## src/rtl/pulse_qual_pkg.sv

```systemverilog
// rtl/pulse_qual_pkg.sv - shared state encoding and width helper for pulse_qualifier
package pulse_qual_pkg;

  typedef enum logic [1:0] {
    IDLE = 2'd0,
    MEAS = 2'd1,
    LONG = 2'd2
  } pq_state_e;

  // Width needed for last_width: holds values up to MAX_WIDTH+1.
  function automatic int pq_width_w(input int max_width);
    return $clog2(max_width + 2);
  endfunction

endpackage

```

## src/rtl/pulse_qual_sync.sv

```systemverilog
// rtl/pulse_qual_sync.sv - two-flop synchronizer for an asynchronous din
module pulse_qual_sync (
  input  logic clk,
  input  logic rst_n,
  input  logic d_i,
  output logic q_o
);

  logic meta_q;
  logic sync_q;

  always_ff @(posedge clk or negedge rst_n) begin
    if (!rst_n) begin
      meta_q <= 1'b0;
      sync_q <= 1'b0;
    end else begin
      meta_q <= d_i;
      sync_q <= meta_q;
    end
  end

  assign q_o = sync_q;

endmodule

```

## src/rtl/pulse_qualifier.sv

```systemverilog
// rtl/pulse_qualifier.sv - width-qualifies a stretched pulse into a one-cycle event (PULSE_QUAL_SYNC_EN adds a din synchronizer)
module pulse_qualifier
  import pulse_qual_pkg::*;
#(
  parameter int MIN_WIDTH = 4,
  parameter int MAX_WIDTH = 15,
  parameter int CNT_W     = 8,
  localparam int WW       = pq_width_w(MAX_WIDTH)
) (
  input  logic             clk,
  input  logic             rst_n,
  input  logic             din,
  input  logic             clr,
  output logic             pulse_out,
  output logic             err_short,
  output logic             err_long,
  output logic             err_sticky,
  output logic             busy,
  output logic [WW-1:0]    last_width,
  output logic [CNT_W-1:0] event_cnt
);

  localparam logic [WW-1:0]    MIN_W   = WW'(MIN_WIDTH);
  localparam logic [WW-1:0]    MAX_W   = WW'(MAX_WIDTH);
  localparam logic [WW-1:0]    ONE_W   = WW'(1);
  localparam logic [CNT_W-1:0] ONE_CNT = CNT_W'(1);

  logic din_s;

`ifdef PULSE_QUAL_SYNC_EN
  pulse_qual_sync u_sync (
    .clk   (clk),
    .rst_n (rst_n),
    .d_i   (din),
    .q_o   (din_s)
  );
`else
  assign din_s = din;
`endif

  logic             din_q;
  pq_state_e        state_q, state_d;
  logic [WW-1:0]    w_cnt_q, w_cnt_d;
  logic [WW-1:0]    last_width_q, last_width_d;
  logic [CNT_W-1:0] event_cnt_q, event_cnt_d;
  logic             pulse_q, pulse_d;
  logic             short_q, short_d;
  logic             long_q, long_d;
  logic             sticky_q, sticky_d;
  logic             busy_q, busy_d;

  always_comb begin
    state_d      = state_q;
    w_cnt_d      = w_cnt_q;
    last_width_d = last_width_q;
    pulse_d      = 1'b0;
    short_d      = 1'b0;
    long_d       = 1'b0;
    case (state_q)
      IDLE: begin
        if (din_q) begin
          state_d = MEAS;
          w_cnt_d = ONE_W;
        end
      end
      MEAS: begin
        if (din_q) begin
          if (w_cnt_q < MAX_W) begin
            w_cnt_d = w_cnt_q + ONE_W;
          end else begin
            long_d  = 1'b1;
            state_d = LONG;
          end
        end else begin
          state_d = IDLE;
          if (w_cnt_q >= MIN_W) begin
            pulse_d      = 1'b1;
            last_width_d = w_cnt_q;
          end else begin
            short_d = 1'b1;
          end
        end
      end
      // Over-long pulse: ride it out silently until it drops.
      LONG: begin
        if (!din_q) state_d = IDLE;
      end
      default: state_d = IDLE;
    endcase

    // clr has priority over both the increment and a new error.
    if (clr)                                event_cnt_d = '0;
    else if (pulse_d && event_cnt_q != '1)  event_cnt_d = event_cnt_q + ONE_CNT;
    else                                    event_cnt_d = event_cnt_q;

    sticky_d = clr ? 1'b0 : (sticky_q | short_d | long_d);
    busy_d   = (state_d != IDLE);
  end

  always_ff @(posedge clk or negedge rst_n) begin
    if (!rst_n) begin
      din_q        <= 1'b0;
      state_q      <= IDLE;
      w_cnt_q      <= '0;
      last_width_q <= '0;
      event_cnt_q  <= '0;
      pulse_q      <= 1'b0;
      short_q      <= 1'b0;
      long_q       <= 1'b0;
      sticky_q     <= 1'b0;
      busy_q       <= 1'b0;
    end else begin
      din_q        <= din_s;
      state_q      <= state_d;
      w_cnt_q      <= w_cnt_d;
      last_width_q <= last_width_d;
      event_cnt_q  <= event_cnt_d;
      pulse_q      <= pulse_d;
      short_q      <= short_d;
      long_q       <= long_d;
      sticky_q     <= sticky_d;
      busy_q       <= busy_d;
    end
  end

  assign pulse_out  = pulse_q;
  assign err_short  = short_q;
  assign err_long   = long_q;
  assign err_sticky = sticky_q;
  assign busy       = busy_q;
  assign last_width = last_width_q;
  assign event_cnt  = event_cnt_q;

endmodule

```

## config.mk

```make
export PLATFORM = asap7
export DESIGN_NAME = pulse_qualifier
export DESIGN_NICKNAME = d
export VERILOG_FILES = /design/src/rtl/pulse_qual_pkg.sv /design/src/rtl/pulse_qual_sync.sv /design/src/rtl/pulse_qualifier.sv
export SDC_FILE = /design/constraint.sdc
export NUM_CORES = 1
export LEC_CHECK = 0
export CORE_MARGIN = 2.5
export CORE_UTILIZATION = 54
export CORNER = WC
export CTS_BUF_LIST = BUFx8_ASAP7_75t_R
export DETAILED_ROUTE_END_ITERATION = 16
export DONT_BUFFER_PORTS = 1
export PLACE_DENSITY_LB_ADDON = 0.08
export SETUP_SLACK_MARGIN = 2.0
export SLEW_MARGIN = 25
export SYNTH_ARGS = -nofsm -noshare
export SYNTH_HDL_FRONTEND = slang
export SYNTH_SLANG_ARGS = --single-unit
```

## constraint.sdc

```tcl
# times in ps, capacitances in fF
create_clock -name clk -period 1028 [get_ports clk]
set_clock_uncertainty 5 [all_clocks]
set_input_delay 51.4 -clock clk [delete_from_list [all_inputs] [get_ports clk]]
set_output_delay 51.4 -clock clk [all_outputs]
set_load 3 [all_outputs]
```

# Word-level counts from Yosys, hierarchy flattened
# Index checks and enable logic that the tools add are counted.
word_totals:
  register_bits: 26
  inputBits: 4
op_classes:
  reduce_logical: 7
  n_addsub: 2
  eq_ne: 6
  order_cmp: 2
  mux: 21
  bitwise_logic: 3
op_table:
  columns: ["cell", "count"]
  rows:
  - ["2-to-1 mux 8 bit", 2]
  - ["2-to-1 mux 5 bit", 3]
  - ["2-to-1 mux 1 bit", 10]
  - ["one-hot mux 5 bit (2 select lines)", 1]
  - ["adder 8 x 1 -> 8 bit (second input constant)", 1]
  - ["2-to-1 mux 2 bit", 4]
  - ["inequality test 8 bit (second input constant)", 1]
  - ["inequality test 2 bit (second input constant)", 3]
  - ["one-hot mux 2 bit (3 select lines)", 1]
  - ["nonzero test 2 bit", 3]
  - ["adder 5 x 1 -> 5 bit (second input constant)", 1]
  - [">= comparator 5 x 3 -> 1 bit (second input constant)", 1]
  - ["< comparator 5 x 4 -> 1 bit (second input constant)", 1]
  - ["AND reduction 4 bit", 1]
  - ["AND reduction 3 bit", 1]
  - ["equality test 2 x 1 -> 1 bit (second input constant)", 1]
  - ["equality test 2 bit (second input constant)", 1]
  - ["zero test 2 bit", 1]
  - ["bitwise OR 1 bit", 2]
  - ["logical AND 1 bit", 1]
  - ["inverter 1 bit", 1]

# Logic depth before layout (Yosys ltp)
# Gate-level depths: netlist of run 1.
depth:
  depth_word: 7
  ltp_mapped: 7
  ltp_nobuf: 5

# Worst setup path before layout of run 1
# Ideal clock, no wire load.
synth_path:
  path_kind: "flip-flop to flip-flop"
  startpoint: "register w_cnt_q[2]"
  endpoint: "register event_cnt_q[1] (netlist: event_cnt[1])"
  path_slack_ps: 646.6
  setup_ps: 33.9
  required_ps: 989.1
  t_arrival_ps: 342.5
  path_stages_with_launch: 7
  path_cell_list: "DFFASRHQNx1 AND3x1 OR3x1 BUFx6f INVx5 AND5x1 AO21x2"
synth_via:
  elab_chain_len: 6
synth_lines:
  columns: ["item", "line", "text"]
  rows:
  - ["from (decl)", "pulse_qualifier.sv:43", "logic [WW-1:0] w_cnt_q, w_cnt_d;"]
  - ["from (signal assigned)", "pulse_qualifier.sv:115", "w_cnt_q <= w_cnt_d;"]
  - [">= comparator 5 x 3 -> 1 bit", "pulse_qualifier.sv:76", "if (w_cnt_q >= MIN_W) begin"]
  - ["2-to-1 mux 1 bit", "pulse_qualifier.sv:76", null]
  - ["2-to-1 mux 1 bit", "pulse_qualifier.sv:67", "if (din_q) begin"]
  - ["2-to-1 mux 1 bit", "pulse_qualifier.sv:59", "case (state_q)"]
  - ["named net pulse_d", "pulse_qualifier.sv:46", "logic pulse_q, pulse_d;"]
  - ["logical AND 1 bit", "pulse_qualifier.sv:93", "else if (pulse_d && event_cnt_q != '1) event_cnt_d = event_cnt_q + ONE_CNT;"]
  - ["nonzero test 2 bit (no source line)", null, null]
  - ["to (signal assigned)", "pulse_qualifier.sv:117", "event_cnt_q <= event_cnt_d;"]
  - ["to (decl)", "pulse_qualifier.sv:45", "logic [CNT_W-1:0] event_cnt_q, event_cnt_d;"]
# The timed path passes the listed nets, and every way through them passes these cells.
# A chain may end at the register's enable or synchronous reset.

# Final worst setup path of run 1
layout_path:
  startpoint: "register w_cnt_q[4]"
  endpoint: "register event_cnt_q[1] (netlist: event_cnt[1])"
# The elaborated chain is that of the path after synthesis.

==> impl_results.md, run 1 <==
* Post-route cell area at between 20 and 25 um2
* Seq/Total Area, Yosys at between 40% and 50%
* Status: completed
* Synth-to-layout area growth at 13.2%
* Largest area contributor in the netlist: DFFASRHQNx1
* Setup crit start: w_cnt_q[4]$_DFFE_PN0P_
* Post-route ant nets at 0
* Register Area at between 9 and 10 um2
* Leak at just under 200 nW
* WL/cell at between 1.5 and 2 um
* Syn Inst Count at 137
* Placer congestion estimate at ~0.48
* Hpwl dp at 283 um
* Clock latency on the worst-skew pair at between 60 and 70 ps
* Area share of the largest cell type after synthesis at 49.7%
* Crit-path leading delay family: simple AND/OR/NAND/NOR gates
* HP Class: in -> reg
* Sum of negative setup slack at 0 ps
* Post-CTS resize count at 0
* CTS max path bufs at 2
* Fillcell total at between 150 and 200
* Maximum VDD drop at slightly below 0.0008 V
* Largest net degree at the start of global routing at 27
* Largest stage delay, worst path at between 100 and 150 ps
* Core ar. at between 30 and 40 um2
* Worst Setup Start Kind: register
* Worst Path Buf+Inv at 1
* FP Rows at 21
* Slew headroom at 44.9%
* Crit-path max FO at 9
* Die extent in x at 11.1 um
* Worst setup EP type: register
* TritonCTS Buffers at 3
* M3 WL post-DR at approximately 190 um
* H-Tree Depth at 1
* Residual DRC count at 0
* Max-slew violation count at 0
* IO Port Bufs at 0
* Placed Instance Area at between 20 and 25 um2
* Hold Fails Final Rpt at 0
* Synth top area cells: DFFASRHQNx1, INVx1, OA21x2
* Worst slew pin tran at approximately 180 ps
* Boundary Pins at 22
* Total track usage at 3.57%
* Yosys reg bits at 26
* Max cap viols at 0
* Synthesized area at a little under 20 um2
* Die Area at between 100 and 150 um2
* Yosys cell types at 32
* Share of cells above drive strength 1 at a little under a quarter
* First-pass DRT Iterations at 2
* Via count at 1278
* Final period utilization at 42.5%
* Power per cell area at ~2700 mW/mm2
* N_diodes at 0
* Multi-input gate area at 7.71 um2
* Vias in the first global route at between 1000 and 1500
* Post-Route WL at between 300 and 400 um
* Chip height at between 10 and 15 um
* Syn avg cell area at between 0.1 and 0.15 um2
* R2r startpoint: w_cnt_q[4]$_DFFE_PN0P_
* Starting DRT DRC Count at 35
* WS Path Type: reg -> reg
* Critical-path cell list: AND3x1 > OR3x1 > INVx5 > AND5x1 > AO21x2
* Final setup violation count at 0
* Sink Count at 26
* Fmax at between 2000 and 2500 MHz
* Vias per inst at slightly above 6
* Wire length on M2 at 124 um
* Initial core utilization at around three fifths
* Tmin final at between 400 and 500 ps
* Global route total overflow at 0
* Final net count at ~170
* Hold Crit Start: din
* Critical path required time at approximately 1100 ps
* Arr. time, crit path at 471 ps
* CTS tree: done
* Unrepaired setup endpoints after global routing: no
* Yosys Warn Count at 1
* Clock transition at path regs at roughly 26 ps
* Root Driver: BUFx8
* Worst path slowest cell: DFFASRHQNx1
* Routed length on M4 at approximately 33 um
* Global-route wire length before repair at 573 um
## synth_stat cells, drive strengths merged
cell type  count
INV           28
DFFASRHQN     26
BUF            9
OA21           9
OR3            8
AND2           6
AND3           6
NAND2          6
AO21           5
NOR2           4
OR5            4
AND5           3
OR4            3
AND4           2
AO32           2
AOI21          2
NOR3           2
OA211          2
OA31           2
OAI21          2
OR2            2
AOI211         1
AOI22          1
NAND3          1
TIEHI          1
## final timing paths
| kind | slack [ps] | to | cells past startpoint |
|---|---|---|---|
| hold reg to reg | 102 | w_cnt_q[2]$_DFFE_PN0P_ | 1 |
| setup / recovery | 591 | event_cnt[1]$_DFFE_PN0P_ | 5 |
| hold / removal | 7 | din_q$_DFF_PN0_ | 2 |
| setup reg to reg | 591 | event_cnt[1]$_DFFE_PN0P_ | 5 |
| max in group asynchronous | 971 | event_cnt[0]$_DFFE_PN0P_ | 1 |
| min in group asynchronous | 10 | event_cnt[1]$_DFFE_PN0P_ | 1 |
## layer usage
layer	share of wire, %	GRT usage (%)	up-vias
M2	34	6.73	706
M1	-	-	484
M5	3.6	0.900	0
M6	0	0	0
M4	9.1	1.53	17
M7	0	0	-
M3	53	8.05	71
## flip-flops by register name, summed over array words and instances (netlist names)
name / count
busy: 1
err_short: 1
pulse_out: 1
state_q: 2
din_q: 1
w_cnt_q: 5
err_sticky: 1
last_width: 5
event_cnt: 8
err_long: 1
## worst reg2reg max path: stages (launching register included)
cell	delay, ps
DFFASRHQNx1	141
AND3x1	48
OR3x1	88
INVx5	37
AND5x1	66
AO21x2	26
## stage by stage
step / std cells / utilization, % / hold WS, ps / total power [mW] / setup slack, ps
2_1_floorplan: 162 / - / 18.2 / 0.0416 / 647
3_3_place_gp: 195 / 62.4 / 19.4 / 0.0422 / 601
3_5_place_dp: 195 / 62.4 / 19.3 / 0.0422 / 593
4_1_cts: 205 / 65.8 / 0.166 / 0.0600 / 592
5_1_grt: 206 / 66.0 / 7.52 / 0.0616 / 579
6_report: 206 / 66.0 / 7.13 / 0.0597 / 591
## layout make-up
type                       count  area share [%]
sequential                    26            44.0
multi-input combinational     73            34.4
inverter                      28            5.72
tap                           42            5.46
tie                           26            5.07
clock buffer                   4            3.12
timing repair buffer           7            2.28
## cell usage in the layout, fill, tap and decap left out, drive strengths merged, types with 3 or more instances in the layout
cell type | Yosys | routed
INV | 28 | 28
OR3 | 8 | 8
DFFASRHQN | 26 | 26
NOR2 | 4 | 4
TIEHI | 1 | 26
BUF | 9 | 11
OA21 | 9 | 9
NAND2 | 6 | 6
OR4 | 3 | 3
AND5 | 3 | 3
OR5 | 4 | 4
AND2 | 6 | 6
AND3 | 6 | 6
AO21 | 5 | 5
## cell families after synthesis
kind of cell	count (synthesis)	share of synthesized area [%]
other	1	0.221
and+or+nand+nor	47	23.5
AOI/OAI and AO/OA	26	15.5
buffers and inverters	37	11.1
DFF	26	49.7
## timing repair
item	in CTS	in global routing
setup buffers	0	0
hold buffers	6	1
hold endpoints to repair	29	1
## where the power goes
part | internal [mW] | switching, mW
Sequential | 0.0229 | 0.00325
Clock | 0.0103 | 0.00699
Combinational | 0.00617 | 0.00981
Power figures use the tool's default switching activity.
==> run 2: changes to the inputs <==
==> constraint.sdc (replaced) <==
# times in ps, capacitances in fF
create_clock -name clk -period 410 [get_ports clk]
set_clock_uncertainty 5 [all_clocks]
set_input_delay 20.5 -clock clk [delete_from_list [all_inputs] [get_ports clk]]
set_output_delay 20.5 -clock clk [all_outputs]
set_load 3 [all_outputs]
==> run 2 against run 1 <==
  * Clock-buffer cell count fell by 1
  * Wire length rose by 3.9%
  * Combinational power rose to 2.9 times the previous value
  * Critical endpoint is now event_cnt[6]$_DFFE_PN0P_
  * Largest cell class unchanged
==> impl_results.md, run 2 (synthesized netlist as in run 1, its figures left out) <==
* Die extent in x at 11.1 um
* Fin cells at between 200 and 250
* Placer congestion estimate at between 0.4 and 0.5
* CTS tree: done
* Largest net degree at the start of global routing at 27
* Worst path slowest cell: DFFASRHQNx1
* Total track usage at 3.79%
* Internal Power at ~0.095 mW
* Most common cell after layout, fill and taps aside: INVx1
* Tmin final at 392 ps
* Most Crowded Layer GR: M3
* Hold Fails Final Rpt at 0
* Core ar. at roughly 34 um2
* GR M4 Demand/Resource at roughly 1.3%
* WL/cell at around 1.7 um
* Power per cell area at about 6200 mW/mm2
* Most frequent cells in the layout: INVx1, DFFASRHQNx1, TIEHIx1, BUFx2, OA21x2
* Post-cts hold buffer count at 8
* Top cell by count, worst path: AND3x1
* Status: completed
* Crit-path max FO at 7
* Fmax at 2550 MHz
* Unrepaired setup endpoints after global routing: no
* Critical-path cell list: AND3x1 > OR3x1 > BUFx2 > OR4x2 > AND3x1
* Switching share of power at 34.7%
* Fillcell total at 185
* HP Class: in -> async
* Global-route wire length before repair at ~610 um
* Max-slew violation count at 0
* Maximum VDD drop at ~0.0019 V
* Chip height at between 10 and 15 um
* Placed cell count at approximately 210
* Clock transition at path regs at 24 ps
* Sum of negative setup slack at 0 ps
* First-pass DRT Iterations at 2
* Largest stage delay, worst path at roughly 120 ps
* H-Tree Depth at 1
* Residual DRC count at 0
* Clock latency on the worst-skew pair at 64 ps
* Reg power frac at between 40 and 50%
* Synth-to-layout area growth at 17.8%
* Final period utilization at 95.5%
* Post-CTS Setup Bufs at 0
* Hpwl dp at around 300 um
* Slew headroom at a little under half
* Worst setup EP type: register
* Post-Route WL at 375 um
* Largest register FFs at 8
* CTS max path bufs at 2
* TritonCTS Buffers at 3
* Global route total overflow at 0
* Final setup violation count at 0
* Post-route cell area at 23.3 um2
* Comb pwr share at between 30% and 40%
* Final net count at between 150 and 200
* Placed Instance Area at between 20 and 25 um2
* Boundary Pins at 22
* IO Port Bufs at 0
* M2 usage at a little over 7%
* Clk network pwr share at between 20% and 30%
* Initial core utilization at between 50% and 60%
* Net Sw Power at roughly 0.05 mW
* Die Area at ~120 um2
* Root Driver: BUFx8
* Tot Pwr at approximately 0.15 mW
* Worst slew pin tran at about 170 ps
* N_diodes at 0
* FP Rows at 21
* WS Path Type: reg -> reg
* Arr. time, crit path at 447 ps
* Vias in the first global route at roughly 1300
* Starting DRT DRC Count at 36
* Critical path required time at 466 ps
* Max cap viols at 0
* Share of cells above drive strength 1 at between 20 and 30%
* Leak at 216 nW
* M3 Use GR at about 8.6%
* Via count at about 1400
* Sink Count at 26
* Worst Setup Start Kind: register
* Final Util at between 60% and 70%
* Post-route ant nets at 0
* Post-CTS resize count at 0
* Vias per inst at 6.15
==> run 2: cell types whose count changed in the layout (fill, tap and decap cells not counted), sizes merged <==
| cell | delta |
|---|---|
| BUF | +14 |
==> run 2: worst paths after layout <==
check                      slack, ps  cells after the start                   endpoint                    from
min in group clk                   2                      3            din_q$_DFF_PN0_                     din
setup reg to reg                  18                      5   event_cnt[6]$_DFFE_PN0P_  w_cnt_q[3]$_DFFE_PN0P_
hold / removal                   0.7                      2  last_width[1]$_DFFE_PN0P_                   rst_n
setup / recovery                  18                      5   event_cnt[6]$_DFFE_PN0P_  w_cnt_q[3]$_DFFE_PN0P_
max in group asynchronous        361                      2     w_cnt_q[1]$_DFFE_PN0P_                   rst_n
hold reg to reg                  105                      1     w_cnt_q[3]$_DFFE_PN0P_  w_cnt_q[3]$_DFFE_PN0P_
==> run 2: power by group through the flow <==
stage	Combinational [mW]	Sequential, mW	Clock, mW
2_1_floorplan	0.0388	0.0653	0
3_3_place_gp	0.0443	0.0638	0
3_5_place_dp	0.0447	0.0639	0
4_1_cts	0.0470	0.0629	0.0367
5_1_grt	0.0490	0.0635	0.0383
6_report	0.0463	0.0629	0.0362
==> run 2: metrics by stage <==
step	hold slack, ps	setup slack [ps]
6_report	0.700	18.4
5_1_grt	1.67	8.05
4_1_cts	1.49	20.3
3_5_place_dp	-11.5	20.6
3_3_place_gp	-11.6	26.2
2_1_floorplan	-12.7	28.6
==> run 2: per-layer routing <==
metal  routed length (um)  up-vias
M7                      0        -
M6                      0        0
M5                     12        0
M4                     35       17
M3                    199       85
M2                    128      737
M1                      -      513
==> run 2: cell type report <==
| type | instances | area (um2) | share of cell area [%] |
|---|---|---|---|
| Clock buffer | 3 | 0.525 | 2.25 |
| Tap cell | 42 | 1.22 | 5.25 |
| Sequential cell | 26 | 9.86 | 42.2 |
| Tie cell | 26 | 1.14 | 4.87 |
| Inverter | 28 | 1.28 | 5.50 |
| Timing Repair Buffer | 22 | 1.60 | 6.87 |
| Multi-Input combinational cell | 73 | 7.71 | 33.0 |
==> run 2: critical path: cells and delay by family (launching register included) <==
kind | cells | cell delay (ps)
buffers and inverters | 1 | 53
DFF | 1 | 119
and+or+nand+nor | 4 | 210
